===== src/rtl/text_pkg.sv =====
// Shared constants and state encoding for the text console writer.
// Optional clear-screen-on-FF support is enabled with TEXT_WRITER_CLS_EN.
package text_pkg;

    localparam logic [7:0] CH_BS       = 8'h08;
    localparam logic [7:0] CH_LF       = 8'h0A;
    localparam logic [7:0] CH_FF       = 8'h0C;
    localparam logic [7:0] CH_CR       = 8'h0D;
    localparam logic [7:0] CH_BLANK    = 8'h20;
    localparam logic [7:0] CH_PRINT_LO = 8'h20;
    localparam logic [7:0] CH_PRINT_HI = 8'h7E;

    typedef enum logic {ST_CLEAR, ST_IDLE} state_e;

    function automatic logic is_printable(input logic [7:0] b);
        return (b >= CH_PRINT_LO) && (b <= CH_PRINT_HI);
    endfunction

endpackage


===== src/rtl/text_cursor.sv =====
// Cursor register {row, col} with increment, decrement, carriage return,
// line feed and zero controls; all arithmetic is modulo the field widths.
module text_cursor #(
    parameter int COLS = 16,
    parameter int AW   = 7
) (
    input  logic          clk,
    input  logic          rst,
    input  logic          inc,
    input  logic          dec,
    input  logic          cr,
    input  logic          lf,
    input  logic          zero,
    output logic [AW-1:0] cursor,
    output logic [AW-1:0] cursor_dec
);
    localparam int CW = $clog2(COLS);
    localparam int RW = AW - CW;

    logic [AW-1:0] cursor_q, cursor_d;

    // LF only touches the row slice so the column survives and the row wraps.
    always_comb begin
        cursor_d = cursor_q;
        if (zero)
            cursor_d = '0;
        else if (inc)
            cursor_d = cursor_q + AW'(1);
        else if (dec)
            cursor_d = cursor_q - AW'(1);
        else if (cr)
            cursor_d[CW-1:0] = '0;
        else if (lf)
            cursor_d[AW-1:CW] = cursor_q[AW-1:CW] + RW'(1);
    end

    always_ff @(posedge clk) begin
        if (rst)
            cursor_q <= '0;
        else
            cursor_q <= cursor_d;
    end

    assign cursor     = cursor_q;
    assign cursor_dec = cursor_q - AW'(1);

endmodule


===== src/rtl/text_writer.sv =====
// Byte-stream console front end driving a tile RAM write port; clears the
// screen after reset. Define TEXT_WRITER_CLS_EN to make FF re-run the clear.
module text_writer
    import text_pkg::*;
#(
    parameter int         COLS  = 16,
    parameter int         ROWS  = 8,
    parameter int         AW    = 7,
    parameter logic [7:0] BLANK = CH_BLANK
) (
    input  logic          clk,
    input  logic          rst,
    input  logic [7:0]    rx_data,
    input  logic          rx_valid,
    output logic          rx_ready,
    output logic [AW-1:0] waddr,
    output logic [7:0]    wdata,
    output logic          we,
    output logic [AW-1:0] cursor,
    output logic          busy
);
    localparam logic [AW-1:0] LAST = AW'(COLS * ROWS - 1);

    state_e        state_q, state_d;
    logic [AW-1:0] cnt_q, cnt_d;
    logic [AW-1:0] waddr_q, waddr_d;
    logic [7:0]    wdata_q, wdata_d;
    logic          we_q, we_d;
    logic          rx_ready_q, rx_ready_d;
    logic          busy_q, busy_d;

    logic          cur_inc, cur_dec, cur_cr, cur_lf, cur_zero;
    logic [AW-1:0] cur, cur_dec_val;
    logic          accept;

    text_cursor #(.COLS(COLS), .AW(AW)) u_cursor (
        .clk        (clk),
        .rst        (rst),
        .inc        (cur_inc),
        .dec        (cur_dec),
        .cr         (cur_cr),
        .lf         (cur_lf),
        .zero       (cur_zero),
        .cursor     (cur),
        .cursor_dec (cur_dec_val)
    );

    // rx_ready_q mirrors state_q==ST_IDLE, so it doubles as the accept gate.
    assign accept = rx_valid && rx_ready_q;

    always_comb begin
        state_d    = state_q;
        cnt_d      = cnt_q;
        waddr_d    = waddr_q;
        wdata_d    = wdata_q;
        we_d       = 1'b0;
        rx_ready_d = rx_ready_q;
        busy_d     = busy_q;
        cur_inc    = 1'b0;
        cur_dec    = 1'b0;
        cur_cr     = 1'b0;
        cur_lf     = 1'b0;
        cur_zero   = 1'b0;
        case (state_q)
            ST_CLEAR: begin
                we_d    = 1'b1;
                waddr_d = cnt_q;
                wdata_d = BLANK;
                cnt_d   = cnt_q + AW'(1);
                if (cnt_q == LAST) begin
                    state_d    = ST_IDLE;
                    rx_ready_d = 1'b1;
                    busy_d     = 1'b0;
                    cur_zero   = 1'b1;
                end
            end
            default: begin
                if (accept) begin
                    if (is_printable(rx_data)) begin
                        we_d    = 1'b1;
                        waddr_d = cur;
                        wdata_d = rx_data;
                        cur_inc = 1'b1;
                    end else if (rx_data == CH_CR) begin
                        cur_cr = 1'b1;
                    end else if (rx_data == CH_LF) begin
                        cur_lf = 1'b1;
                    end else if (rx_data == CH_BS) begin
                        we_d    = 1'b1;
                        waddr_d = cur_dec_val;
                        wdata_d = BLANK;
                        cur_dec = 1'b1;
                    end
`ifdef TEXT_WRITER_CLS_EN
                    else if (rx_data == CH_FF) begin
                        state_d    = ST_CLEAR;
                        cnt_d      = '0;
                        rx_ready_d = 1'b0;
                        busy_d     = 1'b1;
                    end
`endif
                end
            end
        endcase
    end

    always_ff @(posedge clk) begin
        if (rst) begin
            state_q    <= ST_CLEAR;
            cnt_q      <= '0;
            waddr_q    <= '0;
            wdata_q    <= BLANK;
            we_q       <= 1'b0;
            rx_ready_q <= 1'b0;
            busy_q     <= 1'b1;
        end else begin
            state_q    <= state_d;
            cnt_q      <= cnt_d;
            waddr_q    <= waddr_d;
            wdata_q    <= wdata_d;
            we_q       <= we_d;
            rx_ready_q <= rx_ready_d;
            busy_q     <= busy_d;
        end
    end

    assign rx_ready = rx_ready_q;
    assign waddr    = waddr_q;
    assign wdata    = wdata_q;
    assign we       = we_q;
    assign cursor   = cur;
    assign busy     = busy_q;

endmodule


===== config.mk =====
export PLATFORM = ihp-sg13g2
export DESIGN_NAME = text_writer
export DESIGN_NICKNAME = d
export VERILOG_FILES = /design/src/rtl/text_pkg.sv /design/src/rtl/text_cursor.sv /design/src/rtl/text_writer.sv
export SDC_FILE = /design/constraint.sdc
export NUM_CORES = 1
export LEC_CHECK = 0
export BUFFER_PORTS_ARGS = -buffer_cell sg13g2_buf_2
export CAP_MARGIN = 5
export CORE_ASPECT_RATIO = 1.2
export CORE_MARGIN = 24
export CORE_UTILIZATION = 40
export DETAILED_ROUTE_END_ITERATION = 8
export PLACE_DENSITY = 0.69
export SETUP_SLACK_MARGIN = 0.02
export SYNTH_ARGS = -nofsm -noshare
export SYNTH_HDL_FRONTEND = slang
export SYNTH_SLANG_ARGS = --single-unit

===== constraint.sdc =====
create_clock -name clk -period 1.55 [get_ports clk]
set_input_delay 0.155 -clock clk [delete_from_list [all_inputs] [get_ports clk]]
set_output_delay 0.155 -clock clk [all_outputs]
set_load 0.02 [all_outputs]

### Word level (Yosys, flattened, before mapping)

Cells that the tools add are included.

* $add $sub $neg: 4
* reduce and logical (&&, ||, !) cells: 11
* bitwise logic cells: 1
* order comparisons: 2
* multiplexer cells: 39
* equality and inequality tests: 11

Operators by type and width (number)
* $mux 7: 8
* $mux 8: 4
* $eq 8x4->1 const B: 3
* $mux 1: 24
* $add 7x1->7 const B: 2
* $ne 3x3->1 const B: 3
* $ge 8x6->1 const B: 1
* $le 8x7->1 const B: 1
* $reduce_and 4->1: 2
* $eq 7x7->1 const B: 1
* $sub 7x1->7 const B: 1
* $mux 3: 2
* $reduce_bool 3->1: 2
* $mux 4: 1
* $ne 2x2->1 const B: 2
* $reduce_and 2->1: 2
* $reduce_or 2->1: 2
* $add 3x1->3 const B: 1
* $ne 3x1->1 const B: 1
* $logic_and 1x1->1: 2
* $ne 2x1->1 const B: 1
* $reduce_bool 2->1: 1
* $not 1->1: 1

* input bits: 11
* register bits after elaboration: 33
* output and inout port bits: 25
* logic and storage cells: 77

### Depth between registers and ports, before layout

Gate-level depths: netlist of the first run.

* depth after elaboration: 10
* mapped depth: 7
* depth with buffers taken out: 5

### By module

Synthesis of the first run repeated with hierarchy kept, for this count alone.

* cells, all modules: 216
* area, all modules: 3532.4 µm²

By module, submodules not included
* text_writer: instances 1, area each 2480.1 µm², cells each 143, seq. area each 1224.7 µm²
* text_cursor: instances 1, area each 1052.3 µm², cells each 73, seq. area each 342.9 µm²

### Least setup slack after synthesis of the first run

Ideal clock, no wire load.

* path kind: input to register
* start: input rx_data[4]
* end: register u_cursor.cursor_q[3], in the netlist u_cursor.cursor[3]
* required time: 1.412 ns
* stages on the path: 5
* arrival time: 1.001 ns
* slack: 0.411 ns
* path buffers: 0
* setup time: 0.138 ns
* cell sequence: or4_1 nor4_2 a22oi_1 or3_1 a221oi_1

* longest elaborated chain between the ends: 9
* elaborated cells between the ends (all ways): 22
* those cells by class: order compare: 2; eq/ne: 3; mux: 15; reduce/logical: 2

Ends and longest elaborated chain
* from (decl): RTL line text_writer.sv:13 `input logic [7:0] rx_data,`
* $eq 8x4->1: RTL line text_writer.sv:88 `end else if (rx_data == CH_BS) begin`
* $mux 1: RTL line text_writer.sv:88
* $mux 1: RTL line text_writer.sv:86 `end else if (rx_data == CH_LF) begin`
* $mux 1: RTL line text_writer.sv:84 `end else if (rx_data == CH_CR) begin`
* $mux 1: RTL line text_writer.sv:79 `if (is_printable(rx_data)) begin`
* $mux 1: RTL line text_writer.sv:78 `if (accept) begin`
* $mux 1: RTL line text_writer.sv:64 `case (state_q)`
* $mux 7: RTL line text_cursor.sv:29 `else if (dec)`
* $mux 7: RTL line text_cursor.sv:27 `else if (inc)`
* to (signal assigned): RTL line text_cursor.sv:41 `cursor_q <= cursor_d;`
* to (decl): RTL line text_cursor.sv:20 `logic [AW-1:0] cursor_q, cursor_d;`

Parallel ways exist; a longest one is shown, timed or not.
A chain may end at the register's enable or synchronous reset.

### Final worst setup path of the first run

* start: register rx_ready_q, in the netlist rx_ready
* end: register u_cursor.cursor_q[6], in the netlist u_cursor.cursor[6]

* longest elaborated chain between the ends: 5
* elaborated cells between the ends (all ways): 14
* those cells by class: eq/ne: 1; mux: 10; reduce/logical: 3

Ends and longest elaborated chain
* from (decl): RTL line text_writer.sv:29 `logic rx_ready_q, rx_ready_d;`
* from (signal assigned): RTL line text_writer.sv:122 `rx_ready_q <= rx_ready_d;`
* $logic_and 1x1->1 (*): RTL line text_writer.sv:49 `assign accept = rx_valid && rx_ready_q;`
* $mux 1: RTL line text_writer.sv:78
* $mux 1: RTL line text_writer.sv:64
* $ne 3x3->1 (no source line) (tied with other cells)
* $reduce_and 2->1 (no source line) or $mux 7 (tied branches)

Mark *: on every way between the ends. The rest lies on a longest branch, timed or not.

==> results of run 1 <==
-- final cells by class --
type / instances / area (µm²) / share of cell area
flip-flops and latches: 32 / 1570 / 0.362
tie cells: 33 / 240 / 0.0553
clock buffers: 9 / 131 / 0.0302
inverters: 16 / 88.9 / 0.0205
multi-input cells: 181 / 1870 / 0.431
repair buffers: 52 / 439 / 0.101
-- critical path, cell delays in order, from the launching register on --
cell      delay, ns
dfrbpq_1       0.24
and3_1         0.22
nand4_1        0.15
buf_1          0.18
mux2_1         0.16
nand2_1        0.06
a221oi_1       0.13
-- metal layers --
| layer | part of all wire | wire length [µm] | track usage |
|---|---|---|---|
| Metal5 | 0.0012 | 9 | 0 |
| Metal4 | 0.035 | 265 | 0 |
| Metal3 | 0.41 | 3070 | 0.0746 |
| Metal2 | 0.55 | 4150 | 0.140 |
-- cells by family after synthesis --
kind of cell / Yosys count / synth area share
AOI/OAI and AO/OA: 56 / 0.156
xor gates and xnor gates: 9 / 0.0352
buffers and inverters: 30 / 0.0713
DFF: 32 / 0.422
muxes: 3 / 0.0147
other: 2 / 0.00391
and+or+nand+nor: 113 / 0.297
-- final timing paths --
check | from | endpoint | slack (ns) | cells past startpoint
hold / removal | rx_data[3] | wdata[3]$_SDFFE_PP0P_ | 0.11 | 3
setup / recovery | rx_ready$_SDFFE_PP0P_ | u_cursor.cursor[6]$_SDFFE_PP0P_ | 0.27 | 6
hold reg to reg | wdata[0]$_SDFFE_PP0P_ | wdata[0]$_SDFFE_PP0P_ | 0.30 | 2
setup reg to reg | rx_ready$_SDFFE_PP0P_ | u_cursor.cursor[6]$_SDFFE_PP0P_ | 0.27 | 6
-- where the power goes --
group / internal (W) / switching, W
Combinational: 0.0000264 / 0.0000529
Clock: 0.000212 / 0.000195
Sequential: 0.00112 / 0.00000660
-- flip-flops by register name, summed over array words and instances (netlist names) --
signal / cells
cnt_q: 7
u_cursor.cursor: 7
waddr: 7
wdata: 7
busy: 1
rx_ready: 1
state_q: 1
we: 1
-- through the flow --
stage / cell area (µm²) / setup WS [ns] / cells / total power, W / util
floorplan: 3940 / 0.411 / 276 / 0.00119 / -
global route: 4330 / 0.0961 / 323 / 0.00168 / 0.483
global placement: 4200 / 0.152 / 314 / 0.00122 / 0.469
CTS: 4330 / 0.255 / 323 / 0.00164 / 0.483
finish: 4330 / 0.275 / 323 / 0.00161 / 0.483
detailed placement: 4200 / 0.130 / 314 / 0.00122 / 0.469
-- layout by cell type (no fill, tap or decap) --
cell and n:
and2_1 7, inv_2 1, a21oi_1 16, tiehi 32, o21ai_1 21, dfrbpq_1 32
xor2_1 3, nor2b_1 7, nand2b_1 10, a22oi_1 6, nand4_1 8, nand2_1 9
buf_4 9, tielo 1, nor3_2 1, nor4_1 6, a221oi_1 8, buf_1 18
and4_1 1, nand3_1 15, or2_1 3, and3_1 9, or4_1 2, or3_1 2
mux2_1 3, a21o_1 5, or2_2 1, nor2_1 21, xnor2_1 6, buf_2 34
nor4_2 2, nand2_2 2, inv_1 15, or3_2 2, nor3_1 5
==> metrics.yaml, run 1 <==
power.density_mw_per_mm2: 373
p_leak_nw: 299
synth_area_leaders: "dfrbpq_1 42%, o21ai_1 5.1%, nor2_1 4.1%"
start_util: 0.414
viasPerCell: 5.95
yosysTopAreaCell: "dfrbpq_1"
post_synth.cell_area_avg_um2: 15.2
ctsRootBufferMaster: "buf_4"
area_growth_pct: 16.7
tightest_slew_ns: 0.345
routabilityCongestion: 0.468
rsz0062_at_grt: "false"
finalHoldViolCount: 0
synth_cell_types: 36
grt_pass1_wl_mm: 11.9
syn_area_mm2: 0.00371
cts.hold.buffers_added: 0
path_class: "reg -> reg"
grt_max_degree: 9
fmax_ghz: 0.784
required_ns: 1.63
num_rows: 27
finalWirelength_mm: 7.49
end_kind: "register"
start_kind: "register"
fin_crit_ns: 1.28
grtUsageTotal: 0.0520
first_global_vias: 1964
ys.flop_type: "dfrbpq_1"
grt_overflow: 0
die_area_mm2: 0.0209
route.vias.total: 1921
die_h_um: 154
setup_tns_ns: 0
synthCells: 245
crit_path_max_fanout: 8
ios: 36
path_clk_slew_ns: 0.04
antenna_found_initial: 0
drive_above_1_share: 0.161
place_hpwl_mm: 6.02
nWellTaps: 0
drc_errors: 0
synth_commonest_cells: "32 x dfrbpq_1, 21 x nor2_1, 21 x o21ai_1, 16 x a21oi_1"
first_pass_iters: 5
clkLatencyLatePin_ns: 0.23
ctsHtreeMaxLevel: 3
yosysSeqAreaShare: 0.422
slew_headroom: 0.862
nFillCells: 580
yosys_warnings: 1
cts-buffers-inserted: 9
diodes: 0
core_region_area_mm2: 0.00896
post_cts_resized: 0
drv_fanout: 0
detail_route.iter0.violations: 133
clk_path_buf_depth: 2
clock-skew-final_ns: 0.00884
cts_tree: "built"
holdCritPathClass: "in -> reg"
holdWs_ns: 0.112
finalNetCount: 336
numClockSinks: 32
synth_top_cell_area_share: 0.422
ys_seq_elements: 32
synth.most_common_cell: "dfrbpq_1"
drv_cap: 0
routedWlPerCell_um: 23.2
cts_setup_buffers: 0
period_share: 0.823
die_w_um: 136
portBuffers: 34
peakVddDrop_uv: 3470
setup_viol: 0
slew_violations: 0
detail-route-antenna-nets: 0
status: "finished clean"
arrival_ns: 1.36
Note: power is estimated with default switching activity, not from simulation.
==> run 2: changes to the inputs <==
==> constraint.sdc (replaced) <==
create_clock -name clk -period 1.29 [get_ports clk]
set_input_delay 0.129 -clock clk [delete_from_list [all_inputs] [get_ports clk]]
set_output_delay 0.129 -clock clk [all_outputs]
set_load 0.02 [all_outputs]
==> metrics.yaml, run 2 (synthesis results as in run 1) <==
detail-route-antenna-nets: 0
grtUsageTotal: 0.0530
p_total_w: 0.00195
drc_errors: 0
switchingPower_w: 0.000307
p_leak_nw: 300
start_util: 0.414
routedWlPerCell_um: 23.2
die_w_um: 136
nWellTaps: 0
clock-skew-final_ns: 0.00622
drive_above_1_share: 0.176
final_cell_mix: "39 x buf_2, 32 x dfrbpq_1, 32 x tiehi"
place_area_mm2: 0.00428
portBuffers: 34
finalNetCount: 343
route.vias.total: 1977
routabilityCongestion: 0.477
first_global_vias: 1983
grt_overflow: 0
start_kind: "register"
grt_max_degree: 9
fmax_ghz: 0.841
seqPwrFrac: 0.697
path_cells: "and3_1 > buf_2 > buf_1 > a21oi_1 > or3_1 > a221oi_1"
status: "finished clean"
slew_headroom: 0.896
die_area_mm2: 0.0209
tightest_slew_ns: 0.262
crit_path_max_fanout: 7
p_comb_frac: 0.053
drv_cap: 0
slew_violations: 0
arrival_ns: 1.27
required_ns: 1.37
cts_tree: "built"
drv_fanout: 0
post_cts_resized: 0
finalWirelength_mm: 7.64
cp.buffers_inverters: 2
diodes: 0
rsz0062_at_grt: "false"
viasPerCell: 5.99
cts-buffers-inserted: 9
power.density_mw_per_mm2: 441
power_frac_clock: 0.250
die_h_um: 154
numClockSinks: 32
fin_crit_ns: 1.19
holdCritPathClass: "in -> reg"
area_growth_pct: 18.7
stdcell_area_mm2: 0.00441
core_region_area_mm2: 0.00896
cp_top_family: "simple AND/OR/NAND/NOR gates"
grt_pass1_wl_mm: 12.3
sw_frac_of_total: 0.158
end_kind: "register"
num_rows: 27
slowest_delay_ns: 0.23
path_class: "reg -> reg"
p_int_w: 0.00164
first_pass_iters: 4
fin_ws_ns: 0.100
peakVddDrop_uv: 4390
cts.hold.buffers_added: 0
period_share: 0.922
setup_tns_ns: 0
path_depth: 6
post-place-ws_ns: -0.0276
r2r_cells: 6
utilization: 0.492
ios: 36
path_clk_slew_ns: 0.04
critical-path-slowest-cell: "dfrbpq_1"
antenna_found_initial: 0
detail_route.iter0.violations: 151
clk_path_buf_depth: 2
finalHoldViolCount: 0
final_common_cell: "buf_2"
setup_viol: 0
hold_depth: 3
ctsRootBufferMaster: "buf_4"
clkLatencyLatePin_ns: 0.23
ctsHtreeMaxLevel: 3
place_hpwl_mm: 6.11
cts_setup_buffers: 0
==> run 2: cell types whose count changed in the layout (fill, tap and decap cells not counted) <==
cell / delta
buf_8: +1
buf_2: +5
buf_1: +1
==> run 2: metal layers <==
layer   wire, µm  global-route usage  part of all wire  vias to the layer above
Metal1         -                   -                 -                     1034
Metal2      4150               0.141              0.54                      881
Metal3      3120              0.0764              0.41                       62
Metal4       375            0.000649             0.049                        0
Metal5         0                   0                 0                        -
==> run 2: worst paths after layout <==
check,from,to,slack (ns)
worst max-delay path,rx_ready$_SDFFE_PP0P_,u_cursor.cursor[3]$_SDFFE_PP0P_,0.10
worst min-delay path,rx_data[2],wdata[2]$_SDFFE_PP0P_,0.09
worst max register to register,rx_ready$_SDFFE_PP0P_,u_cursor.cursor[3]$_SDFFE_PP0P_,0.10
worst min register to register,wdata[1]$_SDFFE_PP0P_,wdata[1]$_SDFFE_PP0P_,0.30
==> run 2: final cells by class <==
cell class	instances	area (µm²)
Tie cell	33	240
Sequential cell	32	1570
Fill cell	543	4560
Clock buffer	9	131
Multi-Input combinational cell	181	1870
Inverter	16	88.9
Timing Repair Buffer	59	515
==> run 2: power by group through the flow <==
stage                      logic, W  registers [W]  clock network [W]
after floorplan           0.0000559        0.00137                  0
after global placement    0.0000997        0.00137                  0
after detailed placement   0.000101        0.00137                  0
after CTS                  0.000102        0.00136           0.000507
after global routing       0.000117        0.00136           0.000554
final                      0.000103        0.00136           0.000487
==> run 2: worst min-delay path: cells and delay by family <==
family | cells | cell delay (ns)
compound gates | 1 | 0.04
buf+inv | 1 | 0.07
simple gates | 1 | 0.04
==> run 2: stage by stage <==
step	hold WS, ns	cells
finish	0.0888	330
global route	0.0832	330
CTS	0.0796	330
detailed placement	0.292	321
global placement	0.288	321
floorplan	0.185	276
==> run 3: changes to the inputs <==
--- a/config.mk
+++ b/config.mk
@@ -8,10 +8,8 @@
 export BUFFER_PORTS_ARGS = -buffer_cell sg13g2_buf_2
 export CAP_MARGIN = 5
 export CORE_ASPECT_RATIO = 1.2
-export CORE_MARGIN = 24
 export CORE_UTILIZATION = 40
 export DETAILED_ROUTE_END_ITERATION = 8
-export PLACE_DENSITY = 0.69
 export SETUP_SLACK_MARGIN = 0.02
 export SYNTH_ARGS = -nofsm -noshare
 export SYNTH_HDL_FRONTEND = slang
==> metrics.yaml, run 3 (synthesis results as in run 1) <==
power_frac_clock: 0.251
holdWs_ns: 0.0867
cts-buffers-inserted: 9
place_area_mm2: 0.00433
antenna_found_initial: 0
drv_fanout: 0
die_h_um: 141
core_region_area_mm2: 0.00892
seqPwrFrac: 0.697
grtUsageTotal: 0.0609
power.density_mw_per_mm2: 436
drive_above_1_share: 0.166
nWellTaps: 0
ctsHtreeMaxLevel: 3
ctsRootBufferMaster: "buf_4"
detail-route-antenna-nets: 0
start_util: 0.417
p_comb_frac: 0.052
cts.hold.buffers_added: 0
path_class: "reg -> reg"
viasPerCell: 5.75
drc_errors: 0
die_area_mm2: 0.0173
required_ns: 1.38
finalNetCount: 350
detail_route.iter0.violations: 117
routabilityCongestion: 0.466
fmax_ghz: 0.844
numClockSinks: 32
rsz0062_at_grt: "false"
grt_max_degree: 9
slew_headroom: 0.890
holdCritPathClass: "in -> reg"
drv_cap: 0
start_kind: "register"
clock-skew-final_ns: 0.00393
final_common_cell: "buf_2"
slew_violations: 0
finalHoldViolCount: 0
period_share: 0.919
tightest_slew_ns: 0.276
fin_crit_ns: 1.19
finalWirelength_mm: 7.29
place_hpwl_mm: 5.75
grt_overflow: 0
first_global_vias: 1910
cts_tree: "built"
p_int_w: 0.00164
p_leak_nw: 291
status: "finished clean"
switchingPower_w: 0.000305
utilization: 0.500
setup_tns_ns: 0
area_growth_pct: 20.1
ios: 36
stdcell_area_mm2: 0.00446
sw_frac_of_total: 0.157
peakVddDrop_uv: 5400
path_clk_slew_ns: 0.04
arrival_ns: 1.27
route.vias.total: 1938
setup_viol: 0
place_inst: 328
final_cell_mix: "36 x buf_2, 32 x dfrbpq_1, 32 x tiehi"
finalNonFillerCells: 337
crit_path_max_fanout: 8
portBuffers: 34
end_kind: "register"
clkLatencyLatePin_ns: 0.22
die_w_um: 123
first_pass_iters: 4
clk_path_buf_depth: 2
rrSetupSlack_ns: 0.10
num_rows: 27
diodes: 0
cts_setup_buffers: 0
post_cts_resized: 0
routedWlPerCell_um: 21.6
grt_pass1_wl_mm: 11.5
==> run 3: final timing paths <==
kind / from / end / cells after the start
max: rx_ready$_SDFFE_PP0P_ / u_cursor.cursor[2]$_SDFFE_PP0P_ / 5
min: rx_data[3] / wdata[3]$_SDFFE_PP0P_ / 3
max reg2reg: rx_ready$_SDFFE_PP0P_ / u_cursor.cursor[2]$_SDFFE_PP0P_ / 5
min reg2reg: wdata[0]$_SDFFE_PP0P_ / wdata[0]$_SDFFE_PP0P_ / 2
==> run 3: final cells by class <==
class,instances,area (µm²)
fill,550,4450
inverter,16,88.9
multi-input combinational,181,1870
clock buffer,9,131
tie,33,240
timing repair buffer,66,568
sequential,32,1570
==> run 3: critical path: stages (launching register included) <==
cell	delay, ns
dfrbpq_1	0.22
and3_1	0.18
buf_1	0.18
and2_1	0.24
a22oi_1	0.09
a221oi_1	0.14
==> run 3: per-stage QoR <==
stage / total power [W] / setup WS, ns
after floorplan: 0.00143 / 0.153
after global placement: 0.00147 / 0.0193
after detailed placement: 0.00147 / 0.00984
after CTS: 0.00197 / 0.111
after global routing: 0.00202 / 0.0280
final: 0.00194 / 0.105
==> run 3: power by group through the flow <==
| stage | Combinational (W) | Clock [W] | Sequential [W] |
|---|---|---|---|
| 2_1_floorplan | 0.0000559 | 0 | 0.00137 |
| 3_3_place_gp | 0.0000981 | 0 | 0.00137 |
| 3_5_place_dp | 0.0000991 | 0 | 0.00137 |
| 4_1_cts | 0.0000996 | 0.000512 | 0.00135 |
| 5_1_grt | 0.000113 | 0.000557 | 0.00135 |
| 6_report | 0.000100 | 0.000488 | 0.00135 |
==> run 3: routing by layer <==
layer | routed length (µm) | GRT usage | part of all wire
Metal2 | 4050 | 0.169 | 0.55
Metal3 | 2980 | 0.0868 | 0.41
Metal4 | 268 | 0 | 0.037
Metal5 | 0 | 0 | 0
